<file path="config.mk">
export PLATFORM = asap7
export DESIGN_NAME = prod_acc
export DESIGN_NICKNAME = d
export VERILOG_FILES = /design/src/rtl/prod_acc_pkg.sv /design/src/rtl/prod_acc_add.sv /design/src/rtl/prod_acc.sv
export SDC_FILE = /design/constraint.sdc
export NUM_CORES = 1
export LEC_CHECK = 0
export ABC_AREA = 1
export BUFFER_PORTS_ARGS = -buffer_cell BUFx4_ASAP7_75t_R
export CORE_ASPECT_RATIO = 1.4
export CORE_UTILIZATION = 55
export CORNER = TC
export CTS_CLUSTER_DIAMETER = 30
export DETAILED_ROUTE_END_ITERATION = 12
export PLACE_DENSITY = 0.77
export SLEW_MARGIN = 30
export SYNTH_ARGS = -nofsm -noshare
export SYNTH_HDL_FRONTEND = slang
export SYNTH_HIERARCHICAL = 1
export SYNTH_MINIMUM_KEEP_SIZE = 0
export SYNTH_SLANG_ARGS = --single-unit
</file>
<file path="constraint.sdc">
# times in ps, capacitances in fF
create_clock -name clk -period 994 [get_ports clk]
set_clock_uncertainty 10 [all_clocks]
set_input_delay 149.1 -clock clk [delete_from_list [all_inputs] [get_ports clk]]
set_output_delay 149.1 -clock clk [all_outputs]
set_load 0.5 [all_outputs]
</file>
<file path="src/rtl/prod_acc_pkg.sv">
// Shared constants and state encoding for the product accumulator.
// PROD_W is the width of one unsigned 5x5 multiplier product.
// State enum drives the frame FSM in prod_acc.
package prod_acc_pkg;

  localparam int PROD_W = 10;

  typedef enum logic [1:0] {
    IDLE = 2'd0,
    ACC  = 2'd1,
    HOLD = 2'd2
  } state_t;

endpackage

</file>
<file path="src/rtl/prod_acc_add.sv">
// Combinational ACC_W-bit adder with carry-out detection for the accumulator.
// Zero latency; purely combinational, so it has no flow control of its own.
// Build option PROD_ACC_SAT_EN clamps the sum to all-ones on carry; otherwise it wraps.
module prod_acc_add
  import prod_acc_pkg::*;
#(
  parameter int ACC_W = 16
) (
  input  logic [ACC_W-1:0]  base,
  input  logic [PROD_W-1:0] prod,
  output logic [ACC_W-1:0]  sum,
  output logic              carry
);

  logic [ACC_W:0] full;

  // Extend both operands by one bit so the carry out of the top bit is visible.
  always_comb begin
    full  = {1'b0, base} + {{(ACC_W + 1 - PROD_W){1'b0}}, prod};
    carry = full[ACC_W];
`ifdef PROD_ACC_SAT_EN
    // Once clamped, any further non-zero add carries again, so the value stays clamped.
    sum = carry ? {ACC_W{1'b1}} : full[ACC_W-1:0];
`else
    sum = full[ACC_W-1:0];
`endif
  end

endmodule

</file>
<file path="src/rtl/prod_acc.sv">
// Sums a frame of multiplier products and presents sum, count and overflow flag.
// Latency: result valid one cycle after the frame-closing beat (in_last or N_TERMS reached).
// Backpressure: in_ready drops while a result is held; it returns once out_ready takes it.
// Build option PROD_ACC_SAT_EN selects saturating instead of wrapping accumulation.
module prod_acc
  import prod_acc_pkg::*;
#(
  parameter int ACC_W   = 16,
  parameter int N_TERMS = 8,
  localparam int CNT_W  = $clog2(N_TERMS + 1)
) (
  input  logic              clk,
  input  logic              rst,
  input  logic              in_valid,
  output logic              in_ready,
  input  logic [PROD_W-1:0] in_prod,
  input  logic              in_last,
  output logic              out_valid,
  input  logic              out_ready,
  output logic [ACC_W-1:0]  out_sum,
  output logic [CNT_W-1:0]  out_count,
  output logic              out_ovf
);

  state_t             state;
  state_t             state_nxt;
  logic [ACC_W-1:0]   acc;
  logic [CNT_W-1:0]   cnt;
  logic               ovf;

  logic               accept;
  logic               first;
  logic               closing;
  logic [ACC_W-1:0]   base;
  logic [ACC_W-1:0]   sum;
  logic               carry;
  logic [CNT_W-1:0]   cnt_nxt;
  logic               ovf_nxt;

  // in_ready depends on registered state only, never on out_ready.
  assign in_ready = (state != HOLD);
  assign accept   = in_valid & in_ready;
  assign first    = (state == IDLE);

  // The first beat of a frame adds to zero so the previous frame never leaks in.
  assign base     = first ? '0 : acc;
  assign cnt_nxt  = first ? CNT_W'(1) : cnt + CNT_W'(1);
  assign ovf_nxt  = (first ? 1'b0 : ovf) | carry;
  assign closing  = accept & (in_last | (cnt_nxt == CNT_W'(N_TERMS)));

  prod_acc_add #(
    .ACC_W (ACC_W)
  ) u_add (
    .base  (base),
    .prod  (in_prod),
    .sum   (sum),
    .carry (carry)
  );

  // State register.
  always_ff @(posedge clk or posedge rst) begin
    if (rst) begin
      state <= IDLE;
    end else begin
      state <= state_nxt;
    end
  end

  // Next-state logic: open a frame on the first accept, close it on last/full, release on out_ready.
  always_comb begin
    state_nxt = state;
    case (state)
      IDLE: if (accept) state_nxt = closing ? HOLD : ACC;
      ACC:  if (closing) state_nxt = HOLD;
      HOLD: if (out_ready) state_nxt = IDLE;
      default: state_nxt = IDLE;
    endcase
  end

  // Accumulator and result registers; results hold their value outside HOLD too.
  always_ff @(posedge clk or posedge rst) begin
    if (rst) begin
      acc       <= '0;
      cnt       <= '0;
      ovf       <= 1'b0;
      out_valid <= 1'b0;
      out_sum   <= '0;
      out_count <= '0;
      out_ovf   <= 1'b0;
    end else begin
      if (accept) begin
        acc <= sum;
        cnt <= cnt_nxt;
        ovf <= ovf_nxt;
      end
      if (closing) begin
        out_valid <= 1'b1;
        out_sum   <= sum;
        out_count <= cnt_nxt;
        out_ovf   <= ovf_nxt;
      end else if ((state == HOLD) && out_ready) begin
        out_valid <= 1'b0;
      end
    end
  end

endmodule

</file>
==> reports/qor.txt, run 1 <==
Status -> completed
Num Clock Sinks -> 45
Clock slew at reported path FFs -> 24 ps
Grt total ovfl -> 0
I/O pins -> 38
Critical R2R Launch -> state[1]
Number of standard cells after synthesis -> 396
Cell repeated most along the worst path -> NAND2x1
Data required time at the worst endpoint -> 1037 ps
Initial cell density of the core -> 56.23%
Setup violation total in the final timing report -> 0
Total number of nets in the final design -> 493
Worst EP arrival -> 508 ps
WP depth -> 13
Total length of routed wires -> 799 um
CP endpoint kind -> register
Unrepaired setup endpoints after global routing -> false
Via count -> 3,161
Worst-case headroom to the max-slew limit -> 39.01%
First-pass GRT wire length -> 1.407 mm
Detailed placement HPWL -> 659.3 um
Synth warn -> 33
Final cycle utilization of the critical path -> 46.82%
Overall die height -> 13.21 um
CP max stage cell -> DFFASRHQNx1
Library cell with the highest instance count after synthesis -> NAND2x1
Path depth of the worst reg2reg path -> 13
Worst-case vdd ir drop -> 1.313 mV
Per-instance average area after synthesis -> 0.1248 um^2
Number of buffers added for setup after CTS -> 0
Kind of critical path -> reg2reg
GRT Overall Usage -> 8.043%
Slowest Stage Delay on Critical Path -> 75 ps
Dominant register cell in the synthesized netlist -> DFFASRHQNx1
Worst-case hold path end point -> out_sum[5]
Detail-routed via count per cell -> 5.655
Total power divided by cell area -> 4423 mW/mm^2
Terminus of the critical flop-to-flop path -> out_ovf
Clk Tree Root Cell -> BUFx4
CP max FO -> 20
Layout cell share with drive strength beyond 1 -> 20.13%
Number of hold-slack violations in the final timing report -> 0
Number of buffers on the longest clock path -> 2
Worst Hold Class -> reg2reg
Category of cells accounting for the largest share of critical-path delay -> simple AND/OR/NAND/NOR gates
Fraction of the yosys area taken by sequential cells -> 34.52%
Library cell with the largest summed area after synthesis -> DFFASRHQNx1
Top area cells in the synthesized netlist -> DFFASRHQNx1 35%, NAND2x1 15%, NOR2x1 12%, INVx1 5.1%, XOR2x2 4.9%
Routed wirelength normalized by instance count -> 1.429 um
CTS tree -> done
Synth-to-layout area growth -> 17.11%
H-tree depth reported by CTS -> 2
Hold Path Depth -> 3
TritonCTS buffer count -> 5
Clock latency on the worst-skew pair -> 57 ps
CTS-repair resized insts -> 0
Number of global-route vias before repair -> 3,208
Critical hold path startpoint -> out_sum[5]
Die X -> 10.01 um
Clock period minus worst slack -> 465.4 ps
Area of the mapped netlist -> 49.41 um^2
Fraction of synthesis flops using an asynchronous set or reset pin -> 100.0%
Total DRC errors in the routed layout -> 0
Setup slack of the worst register-to-register path -> 529 ps
Register bit total from synthesis -> 45
Port Buffers -> 37
Design Power -> 255.9 uW
Max-cap viol count -> 0
Final standard cell utilization of the core -> 65.85%
Number of standard-cell rows in the floorplan -> 41
Area share of the leading cell type in the synthesized netlist -> 34.52%
Static leakage power -> 40.55 nW
Count of filler cells inserted in the layout -> 511
Measured slew at the worst slew-check pin -> 195.2 ps
RD Place Congestion -> 0.5242
Library cells used by synthesis -> 29
CP startpoint kind -> register
Timing-limited maximum frequency -> 2149 MHz
Hold Buf Count CTS -> 0
Ordered cell list for the critical path -> AND2x2 -> NOR2x1 -> AND2x2 -> FAx1 -> INVx1 -> NAND2x1 -> AOI21x1 -> NAND2x1 -> NOR2x1 -> OA21x2 -> AO21x1 -> NAND2x1 -> NAND2x2
Core region area -> 87.87 um^2
Slew Viols, Final -> 0
Remaining antenna violation count after routing -> 0
Setup tns final -> 0 ps
Maximum number of pins on one net before global-route repair -> 46
Antenna cell count -> 0
DRT iter0 DRCs -> 25
Number of iterations in the first detailed-routing pass -> 4
Die outline area -> 132.3 um^2
Buffers plus inverters on the worst setup path -> 1
Synth top cells by count -> 86 x NAND2x1, 65 x NOR2x1, 58 x INVx1
-- per-stage QoR --
stage | setup slack (ps) | hold slack, ps | cells | area, um^2
3_3_place_gp | 535.8 | 60.09 | 547 | 56.38
3_5_place_dp | 531.9 | 60.23 | 552 | 57.11
4_1_cts | 528.9 | 59.79 | 559 | 57.87
2_1_floorplan | 577.1 | 58.69 | 440 | 51.34
6_report | 528.6 | 59.33 | 559 | 57.87
5_1_grt | 505.1 | 62.41 | 559 | 57.87
-- power breakdown --
part | internal [mW] | total, mW | leakage, nW | switching (mW)
Sequential | 0.0687 | 0.0805 | 7.30 | 0.0117
Clock | 0.0135 | 0.0294 | 0.904 | 0.0159
Combinational | 0.0640 | 0.146 | 32.3 | 0.0820
Total | 0.146 | 0.256 | 40.5 | 0.110
-- layout make-up --
class | instances | area (um^2) | share of cell area [%]
inverter | 62 | 2.785 | 4.812
sequential | 45 | 17.06 | 29.48
clock buffer | 7 | 0.7582 | 1.310
timing repair buffer | 42 | 4.505 | 7.785
multi-input combinational | 276 | 28.40 | 49.08
tap | 82 | 2.391 | 4.132
tie | 45 | 1.968 | 3.401
-- routing by layer --
| metal | share of wire, % | wire length, um | up-vias | GRT usage (%) |
|---|---|---|---|---|
| M7 | 0 | 0 | - | 0 |
| M6 | 0 | 0 | 0 | 0 |
| M5 | 3.0 | 24 | 0 | 2.601 |
| M4 | 7.6 | 61 | 24 | 1.742 |
| M3 | 54 | 430 | 135 | 17.60 |
| M2 | 35 | 283 | 1704 | 16.99 |
| M1 | - | - | 1298 | - |
-- tightest hold or removal path, cell delays in order (launching register included) --
cell         delay (ps)
DFFASRHQNx1          55
INVx1                11
NAND2x1              12
NAND2x1               7
-- registers in the layout, summed over array words and instances, names as in the netlist --
signal,flops
acc,16
cnt,4
out_count,4
out_ovf,1
out_sum,16
out_valid,1
ovf,1
state,2
-- layout by cell type (no fill, tap or decap) --
cell type / instances
NAND2x2: 6
BUFx6f: 5
FAx1: 1
XOR2x1: 2
AND2x4: 2
BUFx8: 1
AND3x1: 2
INVx1: 57
OR3x1: 2
XNOR2x1: 4
OR4x1: 1
NAND3x1: 4
XNOR2x2: 2
OR2x2: 1
TIEHIx1: 45
NOR3x1: 3
AND2x2: 10
NOR2x1: 65
INVx2: 5
NAND2x1: 86
XOR2x2: 15
BUFx2: 1
OA21x2: 3
OAI21x1: 20
AOI21x1: 18
AO21x1: 25
AOI22x1: 1
DFFASRHQNx1: 45
BUFx4: 42
NOR2x2: 3
-- logic make-up (layout without fill, tap and decap cells) --
logic type	after synthesis	after routing	share of synthesized area (%)
AOI/OAI and AO/OA	67	67	14.31
xor gates and xnor gates	23	23	7.642
adders and majority gates	1	1	0.4131
buffers and inverters	74	111	7.908
DFF	45	45	34.52
other	1	45	0.08852
and+or+nand+nor	185	185	35.11
-- worst max-delay path by stage --
stage,slack (ps),from,end
final,529,state[1],out_ovf
after global routing,505,state[1],out_ovf
after CTS,529,state[1],out_ovf
after detailed placement,532,state[1],out_ovf
after global placement,536,state[1],out_sum[8]
after floorplan,577,state[1],out_ovf
Power figures use the tool's default switching activity.
==> inputs of run 2 (changes only) <==
- CORE_UTILIZATION: 55 -> 54
- PLACE_DENSITY: 0.77 -> 0.78
- clock period: 994 -> 410 ps (I/O delays scaled with it)
==> run 2 against run 1 <==
  * Clock power rose to 2.6 times the previous value
  * Global-route usage increased by 0.12 points
  * Non-clock buffer count is the same
  * First-iteration DRC count rose by 140%
  * Sequential share of layout area rose by 0.074 points
  * Total power up 150%
  * Routed wire length grew 3.9%
  * Via count grew 0.79%
  * Register-to-register slack got worse by 510 ps
  * Sequential cell count did not move
  * Utilization fell by 1.0 points
  * Critical endpoint unchanged
==> reports/qor.txt, run 2 (synthesis results as in run 1) <==
Routed wirelength normalized by instance count -> 1.482 um
Overall die height -> 13.32 um
Worst EP arrival -> 438 ps
Wire length on M4 -> 41 um
CP endpoint kind -> register
Hold Buf Count CTS -> 0
Slowest Stage Delay on Critical Path -> 65 ps
Total length of routed M3 wires -> 440 um
Largest registers -> acc: 16 flops, out_sum: 16 flops
CTS-repair resized insts -> 0
Num Clock Sinks -> 45
Slew Viols, Final -> 0
RD Place Congestion -> 0.5372
Clock period minus worst slack -> 394.8 ps
GRT Overall Usage -> 8.161%
Initial cell density of the core -> 55.48%
Max-cap viol count -> 0
Number of standard-cell rows in the floorplan -> 41
Status -> completed
Ordered cell list for the critical path -> AND2x2 -> NOR2x1 -> AND2x2 -> FAx1 -> INVx1 -> NAND2x1 -> AOI21x1 -> NAND2x1 -> NOR2x1 -> OA21x2 -> AO21x1 -> NAND2x1 -> NAND2x2
CTS tree -> done
Worst-case headroom to the max-slew limit -> 37.86%
Unrepaired setup endpoints after global routing -> false
Measured slew at the worst slew-check pin -> 198.9 ps
Kind of critical path -> reg2reg
I/O pins -> 38
Core region area -> 89.07 um^2
Total length of routed wires -> 830 um
Number of buffers on the longest clock path -> 2
Total number of nets in the final design -> 493
Synth-to-layout area growth -> 16.82%
Total routed wire length on the M2 layer -> 320 um
Antenna cell count -> 0
Final standard cell utilization of the core -> 64.81%
Detail-routed via count per cell -> 5.689
CP startpoint kind -> register
Number of hold-slack violations in the final timing report -> 0
Port Buffers -> 37
Number of buffers added for setup after CTS -> 0
Total DRC errors in the routed layout -> 0
Die outline area -> 134.3 um^2
Static leakage power -> 40.06 nW
Detailed placement HPWL -> 650.7 um
Cell repeated most along the worst path -> NAND2x1
H-tree depth reported by CTS -> 2
Most used cells in the layout excluding fill and tap cells -> 86 x NAND2x1, 65 x NOR2x1, 57 x INVx1, 45 x DFFASRHQNx1, 45 x TIEHIx1
Timing-limited maximum frequency -> 2533 MHz
Final cycle utilization of the critical path -> 96.30%
CP max FO -> 4
CP max stage cell -> DFFASRHQNx1
Worst Hold Class -> in2reg
Number of iterations in the first detailed-routing pass -> 3
Clock slew at reported path FFs -> 26 ps
Layout cell share with drive strength beyond 1 -> 20.29%
Remaining antenna violation count after routing -> 0
Worst-case vdd ir drop -> 3.058 mV
DRT iter0 DRCs -> 61
Setup violation total in the final timing report -> 0
Clk Tree Root Cell -> BUFx4
TritonCTS buffer count -> 5
Clock latency on the worst-skew pair -> 59 ps
Via count -> 3,186
Grt total ovfl -> 0
Setup tns final -> 0 ps
Maximum number of pins on one net before global-route repair -> 46
First-pass GRT wire length -> 1.423 mm
Total power divided by cell area -> 10,870 mW/mm^2
Number of global-route vias before repair -> 3,101
Die X -> 10.08 um
Data required time at the worst endpoint -> 454 ps
Commonest non-fill, non-tap cell in the layout -> NAND2x1
## run 2: cell count changes in the layout (fill, tap and decap cells not counted), sizes merged
cell  previous run  this run
INV             62        64
BUF             49        48
## run 2: path summary, 6_finish.rpt
kind | start | end | slack, ps | cells after the start
setup reg to reg | state[0] | out_ovf | 15 | 13
hold / removal | out_ready | state[1] | 23 | 3
min in group asynchronous | rst | out_sum[7] | 41 | 2
setup / recovery | state[0] | out_ovf | 15 | 13
hold reg to reg | out_valid | out_valid | 59 | 2
max in group asynchronous | rst | acc[3] | 306 | 2
## run 2: where the power goes
part	switching, mW	total (mW)	internal, mW
logic	0.200	0.356	0.156
clock network	0.0452	0.0778	0.0325
registers	0.0277	0.194	0.166
## run 2: metrics by stage
stage | instance area (um^2) | power (mW) | hold slack [ps] | cells | worst slack, ps
final | 57.72 | 0.6276 | 23.00 | 560 | 15.16
after global routing | 57.72 | 0.6555 | 19.87 | 560 | 0.1225
after global placement | 56.88 | 0.5505 | 60.28 | 552 | 28.81
after detailed placement | 56.88 | 0.5542 | 60.65 | 552 | 19.32
after CTS | 57.72 | 0.6310 | 21.09 | 560 | 15.35
after floorplan | 51.35 | 0.4866 | 58.69 | 440 | 3.398
## run 2: final cells by class
| type | count | area, um^2 |
|---|---|---|
| multi-input cells | 276 | 28.40 |
| inverters | 62 | 2.785 |
| well taps | 82 | 2.391 |
| clock buffers | 6 | 0.6853 |
| flip-flops and latches | 45 | 17.06 |
| fillers | 497 | 31.35 |
| repair buffers | 42 | 4.272 |
| tie cells | 45 | 1.968 |
| clock inverters | 2 | 0.1604 |
## run 2: routing by layer
layer	vias to the layer above	part of all wire, %	global-route usage, %
M7	-	0	0
M6	0	0	0
M5	0	3.3	2.675
M4	25	4.9	1.725
M3	97	53	17.95
M2	1767	39	17.23
M1	1297	-	-
## run 2: critical path: cells and delay by family, from the launching register on
family / cells / cell delay [ps]
compound gates: 3 / 70
simple gates: 8 / 179
buf+inv: 1 / 30
fa+ha+maj: 1 / 34
flops: 1 / 65
==> inputs of run 3 (changes only) <==
--- a/config.mk
+++ b/config.mk
@@ -7,11 +7,11 @@
 export LEC_CHECK = 0
 export ABC_AREA = 1
-export BUFFER_PORTS_ARGS = -buffer_cell BUFx4_ASAP7_75t_R
 export CORE_ASPECT_RATIO = 1.4
-export CORE_UTILIZATION = 54
+export CORE_UTILIZATION = 55
 export CORNER = TC
 export CTS_CLUSTER_DIAMETER = 30
 export DETAILED_ROUTE_END_ITERATION = 12
-export PLACE_DENSITY = 0.78
+export DONT_BUFFER_PORTS = 1
+export PLACE_DENSITY = 0.75
 export SLEW_MARGIN = 30
 export SYNTH_ARGS = -nofsm -noshare
--- a/constraint.sdc
+++ b/constraint.sdc
@@ -4,3 +4,3 @@
 set_input_delay 61.5 -clock clk [delete_from_list [all_inputs] [get_ports clk]]
 set_output_delay 61.5 -clock clk [all_outputs]
-set_load 0.5 [all_outputs]
+set_load 2 [all_outputs]
==> run 3 against run 2 <==
  * Via count is 3.9% lower
  * Sequential share of layout area increased by 2.0 points
  * Sequential cell count unchanged
  * Routed wire length down 2.9%
  * First-iteration DRC count shrank 66%
  * Hold slack worse by 17 ps
  * Largest power group unchanged
  * Highest routed layer unchanged
==> reports/qor.txt, run 3 (synthesis results as in run 1) <==
Num Clock Sinks -> 45
Remaining antenna violation count after routing -> 0
Static leakage power -> 34.88 nW
Total DRC errors in the routed layout -> 0
GRT Overall Usage -> 7.842%
Detail-routed via count per cell -> 5.842
Kind of critical path -> reg2reg
Layout Cells excl Fill -> 524
Min Hold Slack -> 6.480 ps
H-tree depth reported by CTS -> 2
Number of buffers on the longest clock path -> 2
CTS tree -> done
Clock latency on the worst-skew pair -> 57 ps
TritonCTS buffer count -> 5
Measured slew at the worst slew-check pin -> 198.4 ps
Unrepaired setup endpoints after global routing -> false
Number of iterations in the first detailed-routing pass -> 3
Data required time at the worst endpoint -> 453 ps
Crit path setup slack, layout -> 22.40 ps
Layout cell share with drive strength beyond 1 -> 13.80%
Initial cell density of the core -> 56.23%
Final cycle utilization of the critical path -> 94.54%
Largest registers -> acc: 16 flops, out_sum: 16 flops
Total number of nets in the final design -> 458
Grt total ovfl -> 0
Maximum number of pins on one net before global-route repair -> 46
CP max FO -> 5
Number of hold-slack violations in the final timing report -> 0
Synth-to-layout area growth -> 9.471%
Number of instances in the placed design -> 515
Clk Tree Root Cell -> BUFx4
Commonest non-fill, non-tap cell in the layout -> NAND2x1
Slew Viols, Final -> 0
Routed wirelength normalized by instance count -> 1.538 um
I/O pins -> 38
Core region area -> 87.87 um^2
Worst Hold Class -> in2reg
Max-cap viol count -> 0
Detailed placement HPWL -> 649.7 um
Most used cells in the layout excluding fill and tap cells -> 86 x NAND2x1, 65 x NOR2x1, 57 x INVx1, 45 x DFFASRHQNx1, 45 x TIEHIx1
RD Place Congestion -> 0.5189
Setup tns final -> 0 ps
Worst EP arrival -> 430 ps
Port Buffers -> 0
Status -> completed
Die X -> 10.01 um
Total length of routed wires -> 806 um
Setup slack of the worst register-to-register path -> 22 ps
Worst-case headroom to the max-slew limit -> 38.02%
CTS-repair resized insts -> 0
Via count -> 3,061
Die outline area -> 132.3 um^2
Clock period minus worst slack -> 387.6 ps
Final standard cell utilization of the core -> 61.56%
Antenna cell count -> 0
Post-placement worst setup slack -> 22.10 ps
CP endpoint kind -> register
Total power divided by cell area -> 11,050 mW/mm^2
Worst-case vdd ir drop -> 3.296 mV
First-pass GRT wire length -> 1.329 mm
Number of global-route vias before repair -> 2,848
Clock slew at reported path FFs -> 24 ps
Overall die height -> 13.21 um
Setup violation total in the final timing report -> 0
Number of standard-cell rows in the floorplan -> 41
DRT iter0 DRCs -> 21
CP startpoint kind -> register
Timing-limited maximum frequency -> 2580 MHz
==> run 3: cell types whose count changed in the layout (fill, tap and decap cells not counted) <==
| cell | previous run | this run |
|---|---|---|
| BUFx10 | 0 | 1 |
| BUFx2 | 0 | 2 |
| BUFx3 | 4 | 3 |
| BUFx4 | 42 | 5 |
| BUFx6f | 1 | 2 |
| BUFx8 | 1 | 0 |
| INVx4 | 1 | 0 |
==> run 3: per-layer routing <==
layer / wire [um] / vias up / track usage (%)
M1: - / 1226 / -
M2: 295 / 1686 / 16.37
M3: 421 / 123 / 16.96
M4: 58 / 26 / 2.115
M5: 30 / 0 / 2.632
M6: 0 / 0 / 0
M7: 0 / - / 0
==> run 3: worst paths after layout <==
kind | startpoint | cells after the start | endpoint
max | state[0] | 13 | out_ovf
min | in_valid | 2 | state[0]
max reg2reg | state[0] | 13 | out_ovf
min reg2reg | out_count[3] | 3 | out_count[3]
max in group asynchronous | rst | 1 | acc[1]
min in group asynchronous | rst | 1 | out_sum[7]
==> run 3: repair_timing <==
item / 4_1_cts / 5_1_grt
setup buffers: 0 / 0
endpoints found under the setup margin: 0 / 0
hold buffers: 0 / 2
endpoints found under the hold margin: 0 / 1
==> run 3: area by class of cell <==
class	instances	area, um^2
Sequential cell	45	17.06
Clock inverter	1	0.07290
Tie cell	45	1.968
Timing Repair Buffer	7	0.6998
Multi-Input combinational cell	276	28.40
Tap cell	82	2.391
Clock buffer	6	0.7144
Fill cell	511	33.78
Inverter	62	2.785
==> run 3: through the flow <==
| step | power, mW | instance area, um^2 |
|---|---|---|
| 4_1_cts | 0.6013 | 53.95 |
| 2_1_floorplan | 0.4990 | 51.35 |
| 3_5_place_dp | 0.5271 | 53.16 |
| 3_3_place_gp | 0.5239 | 53.16 |
| 6_report | 0.5977 | 54.09 |
| 5_1_grt | 0.6236 | 54.09 |
==> run 3: power breakdown <==
group	switching (mW)	internal, mW	leakage [nW]	total (mW)
clock	0.0412	0.0334	0.981	0.0746
combinational	0.205	0.124	26.6	0.329
sequential	0.0274	0.167	7.30	0.194
==> run 3: critical path, stage by stage, from the launching register on <==
cell         delay [ps]
DFFASRHQNx1          65
AND2x2               36
NOR2x1               23
AND2x2               30
FAx1                 31
INVx1                29
NAND2x1              21
AOI21x1              17
NAND2x1              23
NOR2x1               17
OA21x2               25
AO21x1               25
NAND2x1              20
NAND2x2              10
